--- config.mk ---
export PLATFORM = ihp-sg13g2
export DESIGN_NAME = wor_bus_arbiter
export DESIGN_NICKNAME = d
export VERILOG_FILES = /design/src/rtl/wor_bus_arbiter.sv
export SDC_FILE = /design/constraint.sdc
export NUM_CORES = 1
export LEC_CHECK = 0
export ABC_AREA = 1
export CAP_MARGIN = 20
export CORE_MARGIN = 20
export CORE_UTILIZATION = 40
export CTS_BUF_LIST = sg13g2_buf_8
export DETAILED_ROUTE_END_ITERATION = 12
export DONT_BUFFER_PORTS = 1
export HOLD_SLACK_MARGIN = 0.1
export PLACE_DENSITY = 0.58
export SLEW_MARGIN = 20
export SYNTH_ARGS = -nofsm -noshare
export SYNTH_HDL_FRONTEND = slang
export SYNTH_SLANG_ARGS = --single-unit
--- constraint.sdc ---
create_clock -name clk -period 2.8 [get_ports clk]
set_clock_uncertainty 0.2 [all_clocks]
set_input_delay 0.7 -clock clk [delete_from_list [all_inputs] [get_ports clk]]
set_output_delay 0.7 -clock clk [all_outputs]
set_load 0.01 [all_outputs]
--- src/rtl/wor_bus_arbiter.sv ---
// Round-robin owner sequencer for a shared wired-OR data line, with a one-cycle turnaround between owners.
// Optional forced release after MAX_HOLD cycles is compiled in with `define ARB_TIMEOUT_EN.
module wor_bus_arbiter #(
  parameter int N        = 4,
  parameter int W        = 8,
  parameter int MAX_HOLD = 8,
  localparam int IW      = $clog2(N)
) (
  input  logic           clk,
  input  logic           rst,
  input  logic [N-1:0]   req,
  input  logic [N*W-1:0] din,
  output logic [N-1:0]   gnt,
  output logic           busy,
  output logic [IW-1:0]  owner,
  output logic [W-1:0]   bus_out
);

  typedef enum logic [1:0] {
    ST_IDLE,
    ST_OWN,
    ST_TURN
  } state_e;

`ifdef ARB_TIMEOUT_EN
  localparam bit TIMEOUT_EN = 1'b1;
`else
  localparam bit TIMEOUT_EN = 1'b0;
`endif
  localparam logic [7:0] HOLD_LAST = 8'(MAX_HOLD - 1);

  state_e          state_q;
  logic [N-1:0]    gnt_q;
  logic [IW-1:0]   owner_q;
  logic [IW-1:0]   ptr_q;
  logic [7:0]      hold_cnt_q;

  logic            pick_vld;
  logic [IW-1:0]   pick_idx;
  logic [IW-1:0]   ptr_d;
  logic [7:0]      hold_cnt_d;
  logic            timeout_hit;
  logic            release_own;

  // Scan from the farthest offset down so the candidate nearest to ptr is written last and wins.
  // NOTE: every variable written here gets a default first, so no path leaves it unassigned and no latch is inferred.
  always_comb begin
    int idx;
    pick_vld = 1'b0;
    pick_idx = '0;
    idx      = 0;
    for (int off = N - 1; off >= 0; off--) begin
      idx = int'(ptr_q) + off;
      if (idx >= N) idx = idx - N;
      if (req[idx]) begin
        pick_vld = 1'b1;
        pick_idx = IW'(idx);
      end
    end
  end

  assign ptr_d       = (owner_q == IW'(N - 1)) ? '0 : owner_q + 1'b1;
  assign hold_cnt_d  = (hold_cnt_q == 8'hFF) ? hold_cnt_q : hold_cnt_q + 8'd1;
  assign timeout_hit = TIMEOUT_EN && req[owner_q] && (hold_cnt_q == HOLD_LAST);
  assign release_own = !req[owner_q] || timeout_hit;

  // NOTE: all state is updated with non-blocking assignments so every register samples pre-edge values.
  always_ff @(posedge clk) begin
    if (rst) begin
      state_q    <= ST_IDLE;
      gnt_q      <= '0;
      owner_q    <= '0;
      ptr_q      <= '0;
      hold_cnt_q <= '0;
    end else begin
      case (state_q)
        ST_IDLE: begin
          if (pick_vld) begin
            state_q    <= ST_OWN;
            gnt_q      <= {{(N-1){1'b0}}, 1'b1} << pick_idx;
            owner_q    <= pick_idx;
            hold_cnt_q <= '0;
          end
        end
        ST_OWN: begin
          hold_cnt_q <= hold_cnt_d;
          if (release_own) begin
            state_q <= ST_TURN;
            gnt_q   <= '0;
            owner_q <= '0;
            ptr_q   <= ptr_d;
          end
        end
        ST_TURN: begin
          state_q <= ST_IDLE;
        end
        default: begin
          state_q <= ST_IDLE;
          gnt_q   <= '0;
          owner_q <= '0;
        end
      endcase
    end
  end

  // Non-owners contribute zero, so the OR reduces to the owner's live word.
  always_comb begin
    bus_out = '0;
    for (int i = 0; i < N; i++) begin
      if (gnt_q[i]) bus_out = bus_out | din[i*W +: W];
    end
  end

  assign gnt   = gnt_q;
  assign owner = owner_q;
  assign busy  = (state_q != ST_IDLE);

  a_gnt_onehot0 : assert property (@(posedge clk) $onehot0(gnt_q));

endmodule
==> results of run 1 <==
kinds of logic (layout without fill, tap and decap cells):
kind of cell / count (synthesis) / after routing
AOI/OAI and AO/OA: 12 / 12
xor gates and xnor gates: 3 / 3
buffers and inverters: 17 / 20
DFF: 10 / 10
other: 1 / 10
and+or+nand+nor: 110 / 110
layout make-up:
cell class / instances / area (um^2)
Timing Repair Buffer: 5 / 36.3
Sequential cell: 10 / 490
Tie cell: 10 / 72.6
Multi-Input combinational cell: 125 / 1070
Inverter: 12 / 67.1
Clock buffer: 3 / 70.8
Fill cell: 280 / 2140
cell usage after synthesis:
cell type and n:
a21oi_2 2, xnor2_1 1, buf_1 2, nor2b_1 7, tiehi 1, nand4_1 8, inv_2 1, o21ai_1 3
dfrbpq_1 10, buf_4 1, inv_1 11, buf_16 1, a21oi_1 7, nand3_1 9, xor2_1 2, buf_8 1
nor2_1 12, nand2_2 12, nand2_1 61, nand3b_1 1
layout by cell type, fill, tap and decap left out, types with 7 or more instances in the layout:
cell	n
inv_1	11
nand4_1	8
a21oi_1	7
tiehi	10
nand2_2	12
nor2b_1	7
dfrbpq_1	10
nor2_1	12
nand3_1	9
nand2_1	61
metal layers:
layer,up-vias,track usage
Metal2,391,0.149
Metal1,511,-
Metal4,0,0
Metal5,-,0
Metal3,9,0.0717
stage by stage:
stage	cells	total power, mW	setup slack (ps)	hold slack [ps]	util
3_3_place_gp	162	0.537	969	120	0.439
3_5_place_dp	162	0.545	966	122	0.439
2_1_floorplan	162	0.505	1010	121	-
5_1_grt	165	0.709	940	156	0.457
6_report	165	0.650	961	121	0.457
4_1_cts	165	0.660	966	128	0.457
final timing paths:
kind / from / end / slack (ps) / cells after the start
min: gnt[1] / gnt[1] / 120 / 2
max: din[23] / bus_out[7] / 960 / 2
max reg2reg: ptr_q[0] / gnt[2] / 1290 / 10
min reg2reg: gnt[1] / gnt[1] / 120 / 2
state kept, by name (all words and copies together) (netlist names):
name / cells
state_q: 2
gnt: 4
owner: 2
ptr_q: 2
power by group:
| group | internal (mW) | switching, mW |
|---|---|---|
| combinational | 0.0928 | 0.169 |
| sequential | 0.244 | 0.0327 |
| clock | 0.0787 | 0.0336 |
| total | 0.415 | 0.235 |
worst reg2reg max path: stages (launching register included):
cell      delay [ps]
dfrbpq_1         230
buf_1            210
xor2_1           200
nor2_1            70
nand2_1           40
nand3_1           70
nand2_1           60
nand3_1          140
nor2_1            80
nor2b_1           40
nor2_1            50
==> run metrics, run 1 <==
Worst Path Buf+Inv 0; via/cell ratio ~5.5; initial core utilization 0.438; Reg clk slew, reported paths roughly 20 ps; fmax approximately 0.54 GHz; Peak VDD IR about 0.0018 V; CTS H-tree depth 1; CTS root buf buf_8; Max clock buf depth 2; RSZ-0062 raised after global routing false; die area between 10,000 and 15,000 um^2; CP Cell Sequence nand2_1 -> nand4_1; grt total ovfl 0; Largest stage delay, worst path roughly 210 ps; synth-to-layout area growth 4.30%; Ports between 50 and 60; post-synthesis simple-gate area fraction 0.523; Post-Synthesis Cells about 150; mux cell area share after synthesis 0; synthesized cell area between 1500 and 2000 um^2; count of cell types in the netlist 20; Metal3 routed WL between 1000 and 1500 um; crit path max fanout 1; wire per inst between 20 and 25 um; max_cap viols 0; nets@finish just over 200; Slew @ Worst Pin ~200 ps; synth top area cells dfrbpq_1 28%, nand2_1 26%, nand2_2 7.5%; Critical Path AT about 940 ps; leak pwr about 130 nW; YS warnings 1; pins over their fanout limit 0; setup TNS 0 ps; synthesis-stage register bit count 10; Hold Buf Count CTS 0; drt pass-1 iters 4; Worst Setup Start Kind input port; clock latency on the worst-skew pair approximately 120 ps; total global-route track usage 0.0525; Slowest cell on crit path nand4_1; # Taps 0; buffers added on ports 0; largest family of logic cells by synthesized area simple AND/OR/NAND/NOR gates; Die H about 110 um; routed length on Metal2 about 2400 um; cell accounting for the most synthesized area dfrbpq_1; share of the synthesized area in the top cell type 0.283; sequential area share after synthesis 0.283; Cell Area, Placed 1730 um^2; CTS buffer count 3; clk sinks 10; Mean Syn Cell Area 11.3 um^2; fin crit period 1840 ps; Final Max Slew Viols 0; Routed Antenna Nets 0; Initial DRC Count 43; status finished, final reports clean; core area slightly below 4000 um^2; share of post-route cells with drive strength above 1 0.109; TritonCTS clock tree done; setup bufs post-CTS 0; PwrDens ~360 nW/um^2; CP Data Required Time roughly 1900 ps; vias between 900 and 1,000; gpl congestion between 0.5 and 0.6; Metal4 wire len between 20 and 30 um; period utilization 0.657; Max-slew headroom 0.920; row cnt 16; DR DRC count 0; largest net degree at the start of global routing 9; Crit Path Class input port to output port; Worst setup EP type output port; CP delay by family, top simple AND/OR/NAND/NOR gates; Post-DP HPWL ~3500 um; Compound-Gate Fraction of Synth Area 0.0692; Final Hold Fails 0; ANT cells 0; post-route cell area 1810 um^2; vias in the first global route a little under 1,000; antenna violations before repair 0; endpoints failing setup 0; xor and xnor area share after synthesis 0.0252; Die W ~110 um; Top Layer Used Metal4; WL final around 3900 um; cts repair resizes 0; first-pass GRT wire length between 6000 and 7000 um; hold crit path type register to register
Note: power is estimated with default switching activity, not from simulation.
==> inputs of run 2 (changes only) <==
Settings changed: ABC_AREA 1 to 0, CORE_AREA set to 20 20 83 86, CORE_MARGIN 20 to unset, CORE_UTILIZATION 40 to unset, DIE_AREA set to 0 0 103 106, PLACE_DENSITY 0.58 to 0.55.
Clock period 2.8 ns to 1.5 ns, I/O delays scaled along.
==> run metrics, run 2 <==
fillcell total 261 (was 280); Post-Synthesis Cells 95 (was 153); PwrDens 495 nW/um^2 (was 360 nW/um^2); worst hold slack 104 ps (was 121 ps); antenna violations before repair 0 (unchanged); CTS root buf buf_8 (unchanged); Worst setup EP type register (was output port); count of cell types in the netlist 23 (was 20); GR Util Metal3 0.0678 (was 0.0717); synthesized cell area 1380 um^2 (was 1730 um^2); Max clock buf depth 2 (unchanged); CP Cell Sequence mux2_2 -> mux2_2 -> nor2_1 -> mux2_2 -> nor2_1 (was nand2_1 -> nand4_1); reg2reg start owner[0] (was ptr_q[0]); CTS buffer count 3 (unchanged); # Taps 0 (unchanged); Worst Setup Start Kind register (was input port); Metal2 global-route usage 0.114 (was 0.149); first-pass GRT wire length 5230 um (was 6330 um); most frequent cell after synthesis a22oi_1 (was nand2_1); vias 687 (was 911); Post-DP HPWL 2870 um (was 3470 um); total global-route track usage 0.0437 (was 0.0525); RSZ-0062 raised after global routing false (unchanged); Final Max Slew Viols 0 (unchanged); setup TNS 0 ps (unchanged); crit path launch owner[0] (was din[23]); cell accounting for the most synthesized area dfrbpq_1 (unchanged); setup slack, reg-to-reg 140 ps (was 1290 ps); Synth Flop Type dfrbpq_1 (unchanged); crit path max fanout 6 (was 1); HP Start state_q[1] (was gnt[1]); top post-synthesis cells by count 16 x a22oi_1, 11 x nand2_1, 10 x dfrbpq_1 (was 61 x nand2_1, 12 x nand2_2, 12 x nor2_1); grt total ovfl 0 (unchanged); cts repair resizes 0 (unchanged); fmax ~0.73 GHz; share of the synthesized area in the top cell type 0.356 (was 0.283); CP delay by family, top multiplexers (was simple AND/OR/NAND/NOR gates); DR DRC count 0 (unchanged); Largest stage delay, worst path 280 ps (was 210 ps); clk sinks 10 (unchanged); clock latency on the worst-skew pair 120 ps (about the same); pins over their fanout limit 0 (unchanged); Final Hold Fails 0 (unchanged); Slowest cell on crit path dfrbpq_1 (was nand4_1); Routed Antenna Nets 0 (unchanged); Hold Buf Count CTS 0 (unchanged); die area 10,900 um^2 (was 11,200 um^2); wire per inst 30.8 um (was 23.7 um); Ports 53 (unchanged); max FFs per register 4 (unchanged); synth top area cells dfrbpq_1 36%, a22oi_1 13%, nand2_1 5.8% (was dfrbpq_1 28%, nand2_1 26%, nand2_2 7.5%); endpoints failing setup 0 (unchanged); via/cell ratio 6.42 (was 5.52); hold crit path type register to register (unchanged); CP Data Required Time 1300 ps (was 1900 ps); core area 3770 um^2 (was 3950 um^2); Reg clk slew, reported paths 30 ps (was 20 ps); largest net degree at the start of global routing 9 (unchanged); Worst path most repeated cell mux2_2; Worst Path Buf+Inv 0 (unchanged); Die W 103 um (was 106 um); Initial DRC Count 43 (unchanged); pre-CTS setup slack 139 ps (was 966 ps); synth-to-layout area growth 7.78% (was 4.30%); Total Power 0.734 mW (was 0.650 mW); max_cap viols 0 (unchanged); share of post-route cells with drive strength above 1 0.0841 (was 0.109); Metal4 Usage GRT 0 (unchanged); Peak VDD IR 0.00296 V (was 0.00177 V); fin crit period roughly 1400 ps; commonest non-fill, non-tap cell in the layout a22oi_1 (was nand2_1); synthesis-stage register bit count 10 (unchanged); Mean Syn Cell Area 14.5 um^2 (was 11.3 um^2); nets@finish 147 (was 205); ANT cells 0 (unchanged); final core occ 0.393 (was 0.457); TritonCTS clock tree done (unchanged); setup bufs post-CTS 0 (unchanged); WL final 3290 um (was 3920 um); global routing's busiest layer Metal2 (unchanged); Final WS setup 139 ps (was 961 ps); vias in the first global route 725 (was 968); row cnt 16 (unchanged); status finished, final reports clean (unchanged); sequential area share after synthesis 0.356 (was 0.283); buffers added on ports 0 (unchanged); gpl congestion 0.612 (was 0.508); Slew @ Worst Pin 187 ps (was 201 ps); most frequent cells in the layout 16 x a22oi_1, 11 x nand2_1, 10 x dfrbpq_1, 10 x tiehi (was 61 x nand2_1, 12 x nor2_1, 12 x nand2_2); Die H 106 um (about the same); Crit Path Class register to register (was input port to output port); period utilization 0.907; Critical Path AT 1160 ps (was 940 ps); leak pwr 144 nW (was 134 nW); Max-slew headroom 0.925 (was 0.920); CTS H-tree depth 1 (unchanged); initial core utilization 0.364 (was 0.438); YS warnings 1 (unchanged); drt pass-1 iters 4 (unchanged)
run 2: worst paths after layout:
check,end,cells after the start
max reg2reg,ptr_q[0],5
min,state_q[0],1
max,ptr_q[0],5
min reg2reg,state_q[0],1
run 2: routing by layer:
| metal | vias to the layer above | routed length (um) |
|---|---|---|
| Metal1 | 371 | - |
| Metal2 | 314 | 1940 |
| Metal3 | 2 | 1350 |
| Metal4 | 0 | 4 |
| Metal5 | - | 0 |
run 2: logic make-up (layout without fill, tap and decap cells):
kind of cell    Yosys count  in the layout  share of synthesized area
compound gates           30             30                      0.240
mux                       5              5                     0.0700
buf+inv                   9             12                     0.0620
flops                    10             10                      0.356
xor+xnor                  1              1                     0.0106
simple gates             39             39                      0.256
other cells               1             10                    0.00528
run 2: area by class of cell:
class	instances	area [um^2]	area share
Clock buffer	3	70.8	0.0477
Inverter	5	27.2	0.0184
Multi-Input combinational cell	75	793	0.535
Sequential cell	10	490	0.330
Tie cell	10	72.6	0.0490
Timing Repair Buffer	4	29.0	0.0196
run 2: stage by stage:
step / area, um^2 / std cells
floorplan: 1440 / 104
global placement: 1410 / 104
detailed placement: 1410 / 104
CTS: 1480 / 107
global route: 1480 / 107
finish: 1480 / 107
run 2: power by group:
part	total [mW]	internal, mW	switching [mW]
Sequential	0.406	0.388	0.0181
Combinational	0.115	0.0503	0.0650
Clock	0.212	0.147	0.0646
Total	0.734	0.586	0.148
==> inputs of run 3 (changes only) <==
Settings changed: CTS_BUF_LIST sg13g2_buf_8 to unset.
==> run metrics, run 3 (same netlist as run 2, synthesis figures left out) <==
die area 10,900 um^2 (unchanged); vias in the first global route 729 (was 725); Worst path most repeated cell mux2_2 (unchanged); nets@finish 148 (was 147); most frequent cells in the layout 16 x a22oi_1, 11 x nand2_1, 10 x dfrbpq_1, 10 x tiehi (unchanged); Ports 53 (unchanged); Reg clk slew, reported paths 60 ps (was 30 ps); Slew @ Worst Pin 187 ps (about the same); max FFs per register 4 (unchanged); CTS root buf buf_2 (was buf_8); Die W 103 um (unchanged); clk sinks 10 (unchanged); non-filler cells, final 108 (was 107); TritonCTS clock tree done (unchanged); drt pass-1 iters 4 (unchanged); Initial DRC Count 46 (was 43); Routed Antenna Nets 0 (unchanged); fillcell total 265 (was 261); period utilization 0.924 (was 0.907); core area 3770 um^2 (unchanged); PwrDens 422 nW/um^2 (was 495 nW/um^2); max_cap viols 0 (unchanged); wire per inst 30.6 um (was 30.8 um); Final Max Slew Viols 0 (unchanged); Final Hold Fails 0 (unchanged); gpl congestion 0.612 (unchanged); CTS buffer count 3 (unchanged); grt total ovfl 0 (unchanged); Peak VDD IR 0.00290 V (was 0.00296 V); Critical Path AT 1220 ps (was 1160 ps); crit path max fanout 6 (unchanged); Slowest cell on crit path dfrbpq_1 (unchanged); Final WS setup 114 ps (was 139 ps); Post-DP HPWL 2870 um (unchanged); buffers added on ports 0 (unchanged); CP Data Required Time 1340 ps (was 1300 ps); CTS H-tree depth 1 (unchanged); first-pass GRT wire length 5220 um (was 5230 um); setup TNS 0 ps (unchanged); Die H 106 um (unchanged); row cnt 16 (unchanged); worst hold slack 114 ps (was 104 ps); cts repair resizes 0 (unchanged); Largest stage delay, worst path 300 ps (was 280 ps); Worst Setup Start Kind register (unchanged); Total Power 0.614 mW (was 0.734 mW); initial core utilization 0.364 (unchanged); antenna violations before repair 0 (unchanged); total global-route track usage 0.0435 (was 0.0437); Max-slew headroom 0.925 (about the same); pre-CTS setup slack 139 ps (unchanged); share of post-route cells with drive strength above 1 0.0833 (was 0.0841); # Taps 0 (unchanged); RSZ-0062 raised after global routing false (unchanged); Cell Area, Placed 1410 um^2 (unchanged); clock latency on the worst-skew pair 160 ps (was 120 ps); status finished, final reports clean (unchanged); CP Cell Sequence mux2_2 -> mux2_2 -> nor2_1 -> mux2_2 -> nor2_1 (unchanged); DR DRC count 0 (unchanged); post-route cell area 1460 um^2 (was 1480 um^2); WL final 3310 um (was 3290 um); leak pwr 144 nW (about the same); endpoints failing setup 0 (unchanged); commonest non-fill, non-tap cell in the layout a22oi_1 (unchanged); Worst setup EP type register (unchanged); hold crit path type register to register (unchanged); largest net degree at the start of global routing 9 (unchanged); fmax 0.722 GHz (was 0.735 GHz); Max clock buf depth 2 (unchanged); ANT cells 0 (unchanged); pins over their fanout limit 0 (unchanged); Crit Path Class register to register (unchanged); vias 687 (unchanged); synth-to-layout area growth 5.80% (was 7.78%); final core occ 0.386 (was 0.393); fin crit period 1390 ps (was 1360 ps); via/cell ratio 6.36 (was 6.42); placed cells 104 (unchanged)
run 3: layout make-up:
class,instances,area [um^2],area share
Clock buffer,3,27.2,0.0187
Inverter,5,27.2,0.0187
Multi-Input combinational cell,75,793,0.545
Sequential cell,10,490,0.337
Tie cell,10,72.6,0.0499
Timing Repair Buffer,5,45.4,0.0312
run 3: worst paths after layout:
path / startpoint / end / slack (ps) / cells after the start
worst max-delay path: owner[0] / ptr_q[0] / 110 / 5
worst min register to register: state_q[1] / state_q[0] / 110 / 1
worst max register to register: owner[0] / ptr_q[0] / 110 / 5
worst min-delay path: state_q[1] / state_q[0] / 110 / 1
run 3: metal layers:
layer   wire, um  GRT usage
Metal2      1930      0.114
Metal3      1370     0.0671
Metal4         4          0
Metal5         0          0
run 3: repair_timing:
action / in CTS / in global routing
endpoints found under the setup margin: 0 / 0
setup buffers: 0 / 0
hold buffers: 1 / 0
hold endpoints to repair: 4 / 0
run 3: report_power, final:
part           internal, mW  switching [mW]  total (mW)
combinational        0.0517          0.0663       0.118
clock                0.0398          0.0527      0.0926
sequential            0.385          0.0180       0.403
total                 0.477           0.137       0.614
run 3: worst max-delay path, delay by kind of cell (launching register included):
family        cells  cell delay, ps
flops             1             300
mux               3             590
simple gates      2             170
